<file path="config.mk">
export PLATFORM = ihp-sg13g2
export DESIGN_NAME = trail_writer
export DESIGN_NICKNAME = d
export VERILOG_FILES = /design/src/rtl/tron_pkg.sv /design/src/rtl/frame_tick_sync.sv /design/src/rtl/trail_writer.sv
export SDC_FILE = /design/constraint.sdc
export NUM_CORES = 1
export LEC_CHECK = 0
export ABC_AREA = 1
export BUFFER_PORTS_ARGS = -buffer_cell sg13g2_buf_2
export CAP_MARGIN = 20
export CELL_PAD_IN_SITES_DETAIL_PLACEMENT = 1
export CELL_PAD_IN_SITES_GLOBAL_PLACEMENT = 1
export CORE_MARGIN = 22
export CORE_UTILIZATION = 38
export CTS_BUF_LIST = sg13g2_buf_16
export DETAILED_ROUTE_END_ITERATION = 12
export PLACE_DENSITY_LB_ADDON = 0.1
export RECOVER_POWER = 50
export SLEW_MARGIN = 20
export SYNTH_ARGS = -nofsm -noshare
export SYNTH_HDL_FRONTEND = slang
export SYNTH_SLANG_ARGS = --single-unit
</file>
<file path="constraint.sdc">
create_clock -name Clk -period 1.9 [get_ports Clk]
set_clock_uncertainty 0.05 [all_clocks]
set_input_delay 0.38 -clock Clk [delete_from_list [all_inputs] [get_ports Clk]]
set_output_delay 0.38 -clock Clk [all_outputs]
set_load 0.01 [all_outputs]
</file>
<file path="src/rtl/tron_pkg.sv">
`default_nettype none
// ============================================================================
//  Module      : tron_pkg
//  Description : Shared definitions for the light-cycle trail renderer.
//                Holds the screen-size defaults, the colour nibbles, the
//                trail writer state type and two small helpers for the
//                two-pixels-per-word frame-buffer layout.
//  Revision    : 1.0 - initial release
// ============================================================================
package tron_pkg;

    localparam int          c_screen_w     = 640;
    localparam int          c_screen_h     = 480;
    localparam logic [3:0]  c_bg_color     = 4'h8;
    localparam logic [3:0]  c_red_color    = 4'h1;
    localparam logic [3:0]  c_blue_color   = 4'h2;

    typedef enum logic [1:0] {
        CLEAR = 2'd0,
        IDLE  = 2'd1,
        RED   = 2'd2,
        BLUE  = 2'd3
    } trail_state_t;

    // Word address of a pixel; the caller passes x already halved because
    // two horizontally adjacent pixels share one 16-bit word.
    function automatic logic [18:0] pixel_word_addr(
        input logic [8:0]  x_half,
        input logic [9:0]  y,
        input logic [18:0] half_w
    );
        return {10'd0, x_half} + ({9'd0, y} * half_w);
    endfunction

    // Both pixels of the word get the same colour nibble.
    function automatic logic [15:0] pixel_pair(input logic [3:0] color);
        return {4'h0, color, 4'h0, color};
    endfunction

endpackage
`default_nettype wire

</file>
<file path="src/rtl/frame_tick_sync.sv">
`default_nettype none
// ============================================================================
//  Module      : frame_tick_sync
//  Description : Brings the asynchronous frame strobe into the Clk domain
//                through a two-flop synchroniser and turns each rising edge
//                into a single-cycle frame_tick.
//  Ports       : Clk        - system clock
//                Reset      - synchronous, active-low reset
//                frame_clk  - ~60 Hz strobe, asynchronous to Clk
//                frame_tick - one-cycle pulse per frame_clk rising edge
//  Revision    : 1.0 - initial release
// ============================================================================
module frame_tick_sync (
    input  logic Clk,
    input  logic Reset,
    input  logic frame_clk,
    output logic frame_tick
);

    logic r_sync1;
    logic r_sync2;
    logic r_sync3;

    always_ff @(posedge Clk) begin
        if (!Reset) begin
            r_sync1 <= 1'b0;
            r_sync2 <= 1'b0;
            r_sync3 <= 1'b0;
        end else begin
            r_sync1 <= frame_clk;
            r_sync2 <= r_sync1;
            r_sync3 <= r_sync2;
        end
    end

    // r_sync3 is only the previous value of the synchronised strobe.
    assign frame_tick = r_sync2 & ~r_sync3;

endmodule
`default_nettype wire

</file>
<file path="src/rtl/trail_writer.sv">
`default_nettype none
// ============================================================================
//  Module      : trail_writer
//  Description : Writes the two bike trail pixels into the frame buffer once
//                per frame and optionally sweeps the whole buffer to the
//                background colour.
//  Build option: TRAIL_CLEAR_EN - when defined, the CLEAR sweep, start_clear
//                handling and clear_done are built in and reset enters CLEAR.
//                When undefined, start_clear is ignored and clear_done is 0.
//  Ports       : Clk, Reset          - clock, synchronous active-low reset
//                frame_clk           - asynchronous frame strobe
//                start_clear         - one-cycle request to wipe the buffer
//                red_x/y, blue_x/y   - bike pixel positions
//                Data_In             - frame-buffer write data
//                write_address       - frame-buffer word address
//                WE                  - frame-buffer write enable
//                busy                - high whenever not IDLE
//                clear_done          - one-cycle pulse after the last sweep write
//  Revision    : 1.0 - initial release
// ============================================================================
module trail_writer
    import tron_pkg::*;
#(
    parameter int          SCREEN_W   = c_screen_w,
    parameter int          SCREEN_H   = c_screen_h,
    parameter logic [3:0]  BG_COLOR   = c_bg_color,
    parameter logic [3:0]  RED_COLOR  = c_red_color,
    parameter logic [3:0]  BLUE_COLOR = c_blue_color
) (
    input  logic        Clk,
    input  logic        Reset,
    input  logic        frame_clk,
    input  logic        start_clear,
    input  logic [9:0]  red_x,
    input  logic [9:0]  red_y,
    input  logic [9:0]  blue_x,
    input  logic [9:0]  blue_y,
    output logic [15:0] Data_In,
    output logic [18:0] write_address,
    output logic        WE,
    output logic        busy,
    output logic        clear_done
);

    localparam logic [18:0] c_half_w = 19'(SCREEN_W / 2);

    trail_state_t r_state;
    trail_state_t w_next;

    logic        w_frame_tick;
    logic        w_latch;
    logic [9:0]  r_red_x, r_red_y, r_blue_x, r_blue_y;
    logic [9:0]  w_red_x, w_red_y, w_blue_x, w_blue_y;

    logic        w_clear_req;     // start_clear accepted out of IDLE
    logic        w_clear_after;   // BLUE hands over to CLEAR instead of IDLE
    logic        w_clr_issue;     // a sweep write is due this edge
    logic        w_clr_last;      // sweep finished, leave CLEAR
    logic [18:0] w_clr_addr;

    logic        w_we;
    logic [18:0] w_addr;
    logic [15:0] w_data;
    logic        w_clear_done;

    logic        r_we;
    logic [18:0] r_addr;
    logic [15:0] r_data;
    logic        r_clear_done;

    function automatic logic fits_screen(input logic [9:0] x, input logic [9:0] y);
        return ({22'd0, x} < 32'(SCREEN_W)) && ({22'd0, y} < 32'(SCREEN_H));
    endfunction

    frame_tick_sync u_tick_sync (
        .Clk        (Clk),
        .Reset      (Reset),
        .frame_clk  (frame_clk),
        .frame_tick (w_frame_tick)
    );

`ifdef TRAIL_CLEAR_EN
    localparam trail_state_t c_reset_state = CLEAR;
    localparam logic [18:0]  c_words       = 19'((SCREEN_W / 2) * SCREEN_H);

    logic [18:0] r_clr_cnt;       // next sweep address to write
    logic        r_pending;       // clear requested while a trail pair was in flight

    assign w_clear_req   = start_clear;
    assign w_clear_after = r_pending | start_clear;
    assign w_clr_issue   = (r_state == CLEAR) && (r_clr_cnt != c_words);
    assign w_clr_last    = (r_state == CLEAR) && (r_clr_cnt == c_words);
    assign w_clr_addr    = r_clr_cnt;

    always_ff @(posedge Clk) begin
        if (!Reset) begin
            r_clr_cnt <= '0;
            r_pending <= 1'b0;
        end else begin
            // Any entry into CLEAR starts from address 0; the first CLEAR
            // cycle is spent with the counter at 0 and no write yet.
            if (w_next != CLEAR) begin
                r_clr_cnt <= '0;
            end else if (w_clr_issue) begin
                r_clr_cnt <= r_clr_cnt + 19'd1;
            end

            if (w_next == CLEAR) begin
                r_pending <= 1'b0;
            end else if (start_clear && ((r_state == RED) || (r_state == BLUE))) begin
                r_pending <= 1'b1;
            end
        end
    end
`else
    localparam trail_state_t c_reset_state = IDLE;

    logic w_unused_start_clear;

    assign w_unused_start_clear = start_clear;
    assign w_clear_req          = 1'b0;
    assign w_clear_after        = 1'b0;
    assign w_clr_issue          = 1'b0;
    assign w_clr_last           = 1'b0;
    assign w_clr_addr           = '0;
`endif

    // Coordinates are captured on the accepted tick; the red write uses the
    // live inputs on that same edge so it appears in the very next cycle.
    assign w_latch  = (r_state == IDLE) && w_frame_tick && !w_clear_req;
    assign w_red_x  = w_latch ? red_x  : r_red_x;
    assign w_red_y  = w_latch ? red_y  : r_red_y;
    assign w_blue_x = w_latch ? blue_x : r_blue_x;
    assign w_blue_y = w_latch ? blue_y : r_blue_y;

    // ---------------------------------------------------------------- state
    always_ff @(posedge Clk) begin
        if (!Reset) begin
            r_state <= c_reset_state;
        end else begin
            r_state <= w_next;
        end
    end

    // ----------------------------------------------------------- next state
    always_comb begin
        w_next = r_state;
        case (r_state)
            IDLE: begin
                if (w_clear_req) begin
                    w_next = CLEAR;
                end else if (w_frame_tick) begin
                    w_next = RED;
                end
            end
            RED:     w_next = BLUE;
            BLUE:    w_next = w_clear_after ? CLEAR : IDLE;
            CLEAR:   w_next = w_clr_issue ? CLEAR : IDLE;
            default: w_next = IDLE;
        endcase
    end

    // --------------------------------------------------------------- output
    // Outputs are computed for the state being entered and registered, so
    // they line up with that state and are clean zero while in reset.
    always_comb begin
        w_we         = 1'b0;
        w_addr       = '0;
        w_data       = '0;
        w_clear_done = w_clr_last;
        case (w_next)
            RED: begin
                if (fits_screen(w_red_x, w_red_y)) begin
                    w_we   = 1'b1;
                    w_addr = pixel_word_addr(w_red_x[9:1], w_red_y, c_half_w);
                    w_data = pixel_pair(RED_COLOR);
                end
            end
            BLUE: begin
                if (fits_screen(w_blue_x, w_blue_y)) begin
                    w_we   = 1'b1;
                    w_addr = pixel_word_addr(w_blue_x[9:1], w_blue_y, c_half_w);
                    w_data = pixel_pair(BLUE_COLOR);
                end
            end
            CLEAR: begin
                if (w_clr_issue) begin
                    w_we   = 1'b1;
                    w_addr = w_clr_addr;
                    w_data = pixel_pair(BG_COLOR);
                end
            end
            default: ;
        endcase
    end

    always_ff @(posedge Clk) begin
        if (!Reset) begin
            r_we         <= 1'b0;
            r_addr       <= '0;
            r_data       <= '0;
            r_clear_done <= 1'b0;
            r_red_x      <= '0;
            r_red_y      <= '0;
            r_blue_x     <= '0;
            r_blue_y     <= '0;
        end else begin
            r_we         <= w_we;
            r_addr       <= w_addr;
            r_data       <= w_data;
            r_clear_done <= w_clear_done;
            if (w_latch) begin
                r_red_x  <= red_x;
                r_red_y  <= red_y;
                r_blue_x <= blue_x;
                r_blue_y <= blue_y;
            end
        end
    end

    assign WE            = r_we;
    assign write_address = r_addr;
    assign Data_In       = r_data;
    assign clear_done    = r_clear_done;
    assign busy          = (r_state != IDLE);

endmodule
`default_nettype wire

</file>
<file path="ihp-sg13g2_excerpts/config.mk">
# From ihp-sg13g2/config.mk (excerpt)
# The design's config.mk overrides what is set with ?=.
export DONT_USE_CELLS += \
sg13g2_lgcp_1 \
sg13g2_sighold \
sg13g2_slgcp_1 \
sg13g2_dfrbp_2
export IO_PLACER_V ?= Metal2
export IO_PLACER_H ?= Metal3
export MIN_ROUTING_LAYER    ?= Metal2
export MAX_ROUTING_LAYER    ?= Metal5
</file>
<file path="ihp-sg13g2_excerpts/tech.lef">
# From ihp-sg13g2/lef/sg13g2_tech.lef (excerpt)
LAYER Metal2
  TYPE ROUTING ;
  DIRECTION VERTICAL ;
  PITCH 0.48 ;
  WIDTH 0.20 ;
END Metal2
LAYER Metal3
  TYPE ROUTING ;
  DIRECTION HORIZONTAL ;
  PITCH 0.42 ;
  WIDTH 0.20 ;
END Metal3
LAYER Metal4
  TYPE ROUTING ;
  DIRECTION VERTICAL ;
  PITCH 0.48 ;
  WIDTH 0.20 ;
END Metal4
LAYER Metal5
  TYPE ROUTING ;
  DIRECTION HORIZONTAL ;
  PITCH 0.42 ;
  WIDTH 0.20 ;
END Metal5
# From ihp-sg13g2/lef/sg13g2_stdcell.lef (excerpt)
SITE CoreSite
  CLASS CORE ;
  SIZE 0.48 BY 3.78 ;
END CoreSite
</file>
<file path="ihp-sg13g2_excerpts/setRC.tcl">
# From ihp-sg13g2/setRC.tcl (excerpt)
# Resistance in kohm and capacitance in pF, per um of wire. Final timing uses extracted values instead.
set_layer_rc -layer Metal2 -resistance 2.53519E-03 -capacitance 1.69121E-04
set_layer_rc -layer Metal3 -resistance 1.54329E-03 -capacitance 1.82832E-04
set_layer_rc -layer Metal4 -resistance 6.31424E-04 -capacitance 1.66454E-04
set_layer_rc -layer Metal5 -resistance 6.84051E-04 -capacitance 8.57431E-05
set_wire_rc -signal -resistance 2.07259E-03 -capacitance 1.73072E-04
set_wire_rc -clock -resistance 2.48603E-03 -capacitance 1.44812E-04
</file>
<file path="ihp-sg13g2_excerpts/cells.lib">
/* Excerpt of the cell library that the flow read, with its values unchanged. Cells: for some kinds
   of gate, the type with the most instances after synthesis. It also covers part of the worst setup
   path after synthesis. Delay tables are given for some arcs of that path, cut to the rows and
   columns near its slews and loads. Everything else is left out. */
/* ihp-sg13g2/lib/sg13g2_stdcell_typ_1p20V_25C.lib */
library (sg13g2_stdcell_typ_1p20V_25C) {
  delay_model : table_lookup;
  capacitive_load_unit (1,pf);
  leakage_power_unit : "1pW";
  time_unit : "1ns";
  voltage_unit : "1V";
  input_threshold_pct_fall : 50;
  input_threshold_pct_rise : 50;
  nom_temperature : 25;
  nom_voltage : 1.2;
  output_threshold_pct_fall : 50;
  output_threshold_pct_rise : 50;
  slew_lower_threshold_pct_fall : 20;
  slew_lower_threshold_pct_rise : 20;
  slew_upper_threshold_pct_fall : 80;
  slew_upper_threshold_pct_rise : 80;
  operating_conditions (sg13g2_stdcell_typ_1p20V_25C) {
    process : 1;
    temperature : 25;
    voltage : 1.2;
  }
  lu_table_template (TIMING_DELAY_7x7ds1) {
    variable_1 : input_net_transition;
    variable_2 : total_output_net_capacitance;
  }
  cell (sg13g2_buf_8) {
    area : 23.5872;
    pin (X) {
      direction : "output";
      function : "A";
      timing () {
        related_pin : "A";
        timing_sense : positive_unate;
        timing_type : combinational;
        cell_fall (TIMING_DELAY_7x7ds1) {
          index_1 ("0.0186, 0.0966");
          index_2 ("0.001, 0.1872, 0.312");
          values ( \
            "0.0630408, 0.128584, 0.164302", \
            "0.100198, 0.166951, 0.202729" \
          );
        }
      }
    }
    pin (A) {
      direction : "input";
      capacitance : 0.00856578;
    }
  }
  cell (sg13g2_dfrbpq_1) {
    area : 48.9888;
    cell_leakage_power : 510.516;
    pin (Q) {
      direction : "output";
      function : "IQ";
      timing () {
        related_pin : "CLK";
        timing_sense : non_unate;
        timing_type : rising_edge;
        cell_rise (TIMING_DELAY_7x7ds1) {
          index_1 ("0.0186, 0.0966, 0.174");
          index_2 ("0.001, 0.0234, 0.039");
          values ( \
            "0.156312, 0.221556, 0.264872", \
            "0.193883, 0.259702, 0.303134", \
            "0.219552, 0.28525, 0.328671" \
          );
        }
      }
    }
    pin (CLK) {
      direction : "input";
      capacitance : 0.00276968;
    }
    pin (D) {
      direction : "input";
      capacitance : 0.00141962;
    }
    pin (RESET_B) {
      direction : "input";
      capacitance : 0.00508666;
    }
    ff (IQ,IQN) {
      clear : "RESET_B'";
      clocked_on : "CLK";
      next_state : "D";
    }
  }
  cell (sg13g2_inv_1) {
    area : 5.4432;
    cell_leakage_power : 63.0032;
    pin (Y) {
      direction : "output";
      function : "!(A)";
    }
    pin (A) {
      direction : "input";
      capacitance : 0.00286745;
    }
  }
  cell (sg13g2_inv_2) {
    area : 7.2576;
    pin (Y) {
      direction : "output";
      function : "!(A)";
      timing () {
        related_pin : "A";
        timing_sense : negative_unate;
        timing_type : combinational;
        cell_fall (TIMING_DELAY_7x7ds1) {
          index_1 ("0.0186, 0.0966");
          index_2 ("0.001, 0.0468");
          values ( \
            "0.0173028, 0.0716669", \
            "0.0342181, 0.117249" \
          );
        }
      }
    }
    pin (A) {
      direction : "input";
      capacitance : 0.00567488;
    }
  }
  cell (sg13g2_nand2_1) {
    area : 7.2576;
    cell_leakage_power : 81.2456;
    pin (Y) {
      direction : "output";
      function : "!(A*B)";
    }
    pin (A) {
      direction : "input";
      capacitance : 0.00288593;
    }
    pin (B) {
      direction : "input";
      capacitance : 0.00297812;
    }
  }
  cell (sg13g2_nor2_1) {
    area : 7.2576;
    cell_leakage_power : 82.9235;
    pin (Y) {
      direction : "output";
      function : "!(A+B)";
    }
    pin (A) {
      direction : "input";
      capacitance : 0.00304068;
    }
    pin (B) {
      direction : "input";
      capacitance : 0.00291906;
    }
  }
  cell (sg13g2_nor2_2) {
    area : 10.8864;
    pin (Y) {
      direction : "output";
      function : "!(A+B)";
      timing () {
        related_pin : "B";
        timing_sense : negative_unate;
        timing_type : combinational;
        cell_rise (TIMING_DELAY_7x7ds1) {
          index_1 ("0.0186, 0.0966, 0.174");
          index_2 ("0.001, 0.0234");
          values ( \
            "0.0310609, 0.0993172", \
            "0.0515849, 0.133242", \
            "0.062146, 0.161613" \
          );
        }
      }
    }
    pin (A) {
      direction : "input";
      capacitance : 0.00580332;
    }
    pin (B) {
      direction : "input";
      capacitance : 0.00560432;
    }
  }
  cell (sg13g2_o21ai_1) {
    area : 9.072;
    cell_leakage_power : 126.64;
    pin (Y) {
      direction : "output";
      function : "!((A1+A2)*B1)";
    }
    pin (A1) {
      direction : "input";
      capacitance : 0.00337155;
    }
    pin (A2) {
      direction : "input";
      capacitance : 0.0033406;
    }
    pin (B1) {
      direction : "input";
      capacitance : 0.00320963;
    }
  }
  cell (sg13g2_xnor2_1) {
    area : 14.5152;
    pin (Y) {
      direction : "output";
      function : "!(A^B)";
      timing () {
        related_pin : "A";
        timing_sense : non_unate;
        timing_type : combinational;
        cell_fall (TIMING_DELAY_7x7ds1) {
          index_1 ("0.0966, 0.174");
          index_2 ("0.001, 0.0234");
          values ( \
            "0.0771565, 0.180533", \
            "0.0959418, 0.212407" \
          );
        }
      }
    }
    pin (A) {
      direction : "input";
      capacitance : 0.00562179;
    }
    pin (B) {
      direction : "input";
      capacitance : 0.00508831;
    }
  }
}
</file>
# Cells and area after synthesis, for the excerpt's cell types

Cells by type:

| library cell     | count | area of all instances (sq um) |
|---|---|---|
| nand2_1          | 96    | 696.7 |
| nor2_1           | 60    | 435.5 |
| dfrbpq_1         | 58    | 2,841.4 |
| inv_1            | 47    | 255.8 |
| o21ai_1          | 29    | 263.1 |
| xnor2_1          | 20    | 290.3 |
| nor2_2           | 10    | 108.9 |
| inv_2            | 4     | 29.0 |
| buf_8            | 1     | 23.6 |
| other types (20) | 179   | 1,830.7 |
| all cells        | 504   | 6,774.9 |

# Cell delays on the worst setup path before layout

OpenSTA, ideal clock, no wires.

Kind: register to register
Launch clock arrival: 0.0000 ns

Arc by arc:

| library cell | timing arc | transitions  | slew at the input (ns) | output load (pF) | cell delay (ns) | arrival at the output (ns) |
|---|---|---|---|---|---|---|
| dfrbpq_1     | CLK to Q   | rise to rise | 0.0000                 | 0.0117           | 0.1786          | 0.1786 |
| inv_2        | A to Y     | rise to fall | 0.0584                 | 0.0055           | 0.0326          | 0.2112 |
| nor2_2       | B to Y     | fall to rise | 0.0216                 | 0.0202           | 0.0907          | 0.3019 |
| nand2_2      | A to Y     | rise to fall | 0.1007                 | 0.0071           | 0.0656          | 0.3675 |
| buf_4        | A to X     | fall to fall | 0.0480                 | 0.0396           | 0.1035          | 0.4710 |
| buf_8        | A to X     | fall to fall | 0.0452                 | 0.0327           | 0.0869          | 0.5579 |
| buf_4        | A to X     | fall to fall | 0.0286                 | 0.0307           | 0.0879          | 0.6458 |
| o21ai_1      | A2 to Y    | fall to rise | 0.0382                 | 0.0023           | 0.0751          | 0.7209 |
| buf_1        | A to X     | rise to rise | 0.0626                 | 0.0228           | 0.1327          | 0.8536 |
| xor2_1       | B to X     | rise to rise | 0.1016                 | 0.0081           | 0.1492          | 1.0028 |
| xor2_1       | B to X     | rise to rise | 0.0986                 | 0.0088           | 0.1520          | 1.1548 |
| xnor2_1      | A to Y     | rise to fall | 0.1038                 | 0.0088           | 0.1156          | 1.2703 |
| nor2_2       | A to Y     | fall to rise | 0.0773                 | 0.0058           | 0.0724          | 1.3427 |
| inv_2        | A to Y     | rise to fall | 0.0473                 | 0.0118           | 0.0388          | 1.3815 |
| nor2_2       | A to Y     | fall to rise | 0.0288                 | 0.0058           | 0.0569          | 1.4384 |
| inv_2        | A to Y     | rise to fall | 0.0521                 | 0.0116           | 0.0400          | 1.4783 |
| nor2_2       | A to Y     | fall to rise | 0.0293                 | 0.0058           | 0.0572          | 1.5356 |
| nand3_1      | A to Y     | rise to fall | 0.0526                 | 0.0057           | 0.0846          | 1.6201 |
| nand2_1      | A to Y     | fall to rise | 0.0762                 | 0.0029           | 0.0451          | 1.6652 |
| nand2_1      | A to Y     | rise to fall | 0.0343                 | 0.0028           | 0.0428          | 1.7080 |
| nand2_1      | A to Y     | fall to rise | 0.0394                 | 0.0014           | 0.0296          | 1.7376 |

Arrival time: 1.7376 ns
Required time: 1.7335 ns
Setup slack: -0.0041 ns

==> impl_metrics.csv <==
group,metric,value,unit
clock_network,cts.clk_slew.worst_paths,20,ps
clock_network,insertion_delay,210,ps
final_layout,fin_nets,851,
final_layout,final_cells,811,
final_layout,final_area,10100,sq um
power_and_ir_drop,ir_drop,13400,uV
global_routing,grt_overflow,0,
route,vias,3871,
setup_path,arrival,2290,ps
global_routing,busiest_layer,"Metal2",
setup_path,start_kind,"register",
route,wl_per_cell,21.2,microns
clock_network,cts.path.max_buffers,2,
clock_network,cts_buffers,17,
final_layout,diodes,0,
sta,drv_fanout,1,
sta,whs,210,ps
global_routing,grt_max_degree,17,
sta,setup_ws,-348,ps
die,die_w,178,microns
final_layout,syn2layout_area_growth,49.3,%
die,die-area,31500,sq um
setup_path,critPathKind,"reg -> reg",
min_path,hp-class,"reg -> reg",
die,core-area,17700,sq um
status,violations,"max-fanout violations, negative setup slack",
final_layout,fill_cells,1317,
clock_network,root_buffer,"buf_16",
clock_network,htreeDepth,4,
placed_design,place.detailed.hpwl,12500,microns
global_routing,grt_antenna_before_repair,0,
global_routing,grt_pass1_wl,26000,microns
clock_network,clkSinkCount,58,
global_routing,grt_pass1_vias,4010,
placed_design,port_buffers,64,
sta,hold_violations,0,
clock_network,cts_tree,"done",
setup_path,required,1940,ps
die,io_pins,82,
sta,rsz0062_at_grt,"true",
yosys,ys_ff_latch,58,
placed_design,placed_area,8630,sq um
final_layout,final_util,0.573,
sta,drv_slew,0,
final_layout,final_cell_mix,"buf_1, nand2_1, buf_2, tiehi, dfrbpq_1",
setup_path,path_max_fanout,7,
global_routing,metal2_usage,0.209,
power_and_ir_drop,p_leak,441,nW
sta,tightest_slew,233,ps
yosys,ys_types,29,
yosys,synth_cells,504,
route,totalWireLength,17200,microns
setup_path,worst_setup_path_end_kind,"register",
die,dieHeight,178,microns
die,n_tap_cell,0,
route,dr.pass1.iters,4,
power_and_ir_drop,powerDensity,399,nW/um^2
placed_design,place_inst,740,
status,status,"finished, violations left",
route,vias_per_cell,4.77,
route,ant_nets,0,
sta,setup_viol,19,
yosys,ys_seq_area_frac,0.419,
route,drc,0,
route,drtIter0Drc,180,
run,maxCapViolCount,0,
global_routing,track_usage,0.0740,
final_layout,layout_commonest_cell,"buf_1",
global_routing,grtUsagemetal4,0.00102,
yosys,synthFlopType,"dfrbpq_1",
placed_design,gp_congestion,0.505,
die,start_util,0.384,
yosys,ys_warn_count,1,
final_layout,drive_above_1_share,0.232,
sta,period_share,1.18,
yosys,syn_area_per_cell,13.4,sq um
sta,slew_headroom,0.907,
sta,fin_crit,2250,ps
yosys,syn-cell-area,6770,sq um
sta,max_freq,445,MHz
die,num_rows,35,
global_routing,grt.metal3_usage,0.0995,
## synth_stat cells (2+ instances only)
master / instances / area share
dfrbpq_1: 58 / 0.42
nand2_2: 14 / 0.022
o21ai_1: 29 / 0.039
buf_1: 25 / 0.027
a21o_1: 2 / 0.0037
nand2b_2: 6 / 0.013
a21oi_2: 2 / 0.0043
a21oi_1: 16 / 0.021
nor2b_1: 2 / 0.0027
nor2_1: 60 / 0.064
buf_4: 4 / 0.0086
inv_2: 4 / 0.0043
nand3_1: 30 / 0.040
nand3b_1: 9 / 0.017
nand2_1: 96 / 0.10
nor2_2: 10 / 0.016
xor2_1: 19 / 0.041
xnor2_1: 20 / 0.043
buf_2: 6 / 0.0080
nor2b_2: 5 / 0.0094
inv_1: 47 / 0.038
nand2b_1: 33 / 0.044
## logic make-up after synthesis
family,share of synthesized area
simple gates,0.336
buf+inv,0.0889
flops,0.419
compound gates,0.0699
xor+xnor,0.0836
other cells,0.00214
## power breakdown
part / switching [mW] / internal [mW] / total [mW]
sequential: 0.00627 / 1.70 / 1.71
clock: 0.498 / 1.30 / 1.80
combinational: 0.289 / 0.249 / 0.538
## registers in the layout, indices dropped and copies added (netlist names)
| signal | cells |
|---|---|
| r_blue_x | 9 |
| write_address | 18 |
| r_red_x | 3 |
| r_blue_y | 10 |
| WE | 1 |
| r_red_y | 10 |
| u_tick_sync.r_sync2 | 1 |
| Data_In | 2 |
| u_tick_sync.r_sync1 | 1 |
| r_state | 2 |
| u_tick_sync.r_sync3 | 1 |
## critical path, cell delays in order (launching register included)
cell and delay [ps]:
dfrbpq_2 190, inv_2 30, nor2_2 100, nand2_2 90
buf_8 100, buf_16 80, nand2b_2 30, nand2_2 60
buf_2 80, nand2b_2 110, o21ai_1 170, a21oi_2 110
nor2b_2 80, nand3_1 170, nor2_2 110, inv_2 40
nor2_2 60, inv_2 40, nor2_2 60, inv_2 40
nor2_2 70, nand3_1 120, nand2_1 50, nand2_1 50
nand2_1 30
## layer usage
metal | routed length [microns] | share of wire
Metal5 | 0 | 0
Metal4 | 268 | 0.016
Metal3 | 6190 | 0.36
Metal2 | 10700 | 0.62
## worst paths after layout
path / from / endpoint / slack, ps / depth (start not counted)
max: u_tick_sync.r_sync2 / write_address[17] / -350 / 24
min: u_tick_sync.r_sync1 / u_tick_sync.r_sync2 / 210 / 2
max reg2reg: u_tick_sync.r_sync2 / write_address[17] / -350 / 24
min reg2reg: u_tick_sync.r_sync1 / u_tick_sync.r_sync2 / 210 / 2
## through the flow
| stage | worst slack, ps | TNS [ps] | power (mW) |
|---|---|---|---|
| after detailed placement | -240 | -3040 | 2.17 |
| final | -348 | -2070 | 4.04 |
| after global routing | -501 | -5020 | 4.19 |
| after CTS | -187 | -892 | 4.01 |
| after global placement | -176 | -2270 | 2.15 |
| after floorplan | 15.3 | 0 | 2.01 |
## final cells by class
class,count,area (sq um),area share
Multi-Input combinational cell,357,3510,0.347
Clock buffer,17,771,0.0762
Tie cell,72,523,0.0517
Sequential cell,58,2840,0.281
Inverter,51,305,0.0301
Clock inverter,6,32.7,0.00323
Timing Repair Buffer,250,2130,0.211
## what timing repair did
| item | in CTS | in global routing |
|---|---|---|
| hold buffers | 0 | 0 |
| hold endpoints to repair | 0 | 0 |
| setup endpoints to repair | 20 | 20 |
| pin swaps | 15 | 29 |
| gates resized for setup | 35 | 50 |
| setup buffers | 36 | 22 |
(Power assumes the default switching activity.)
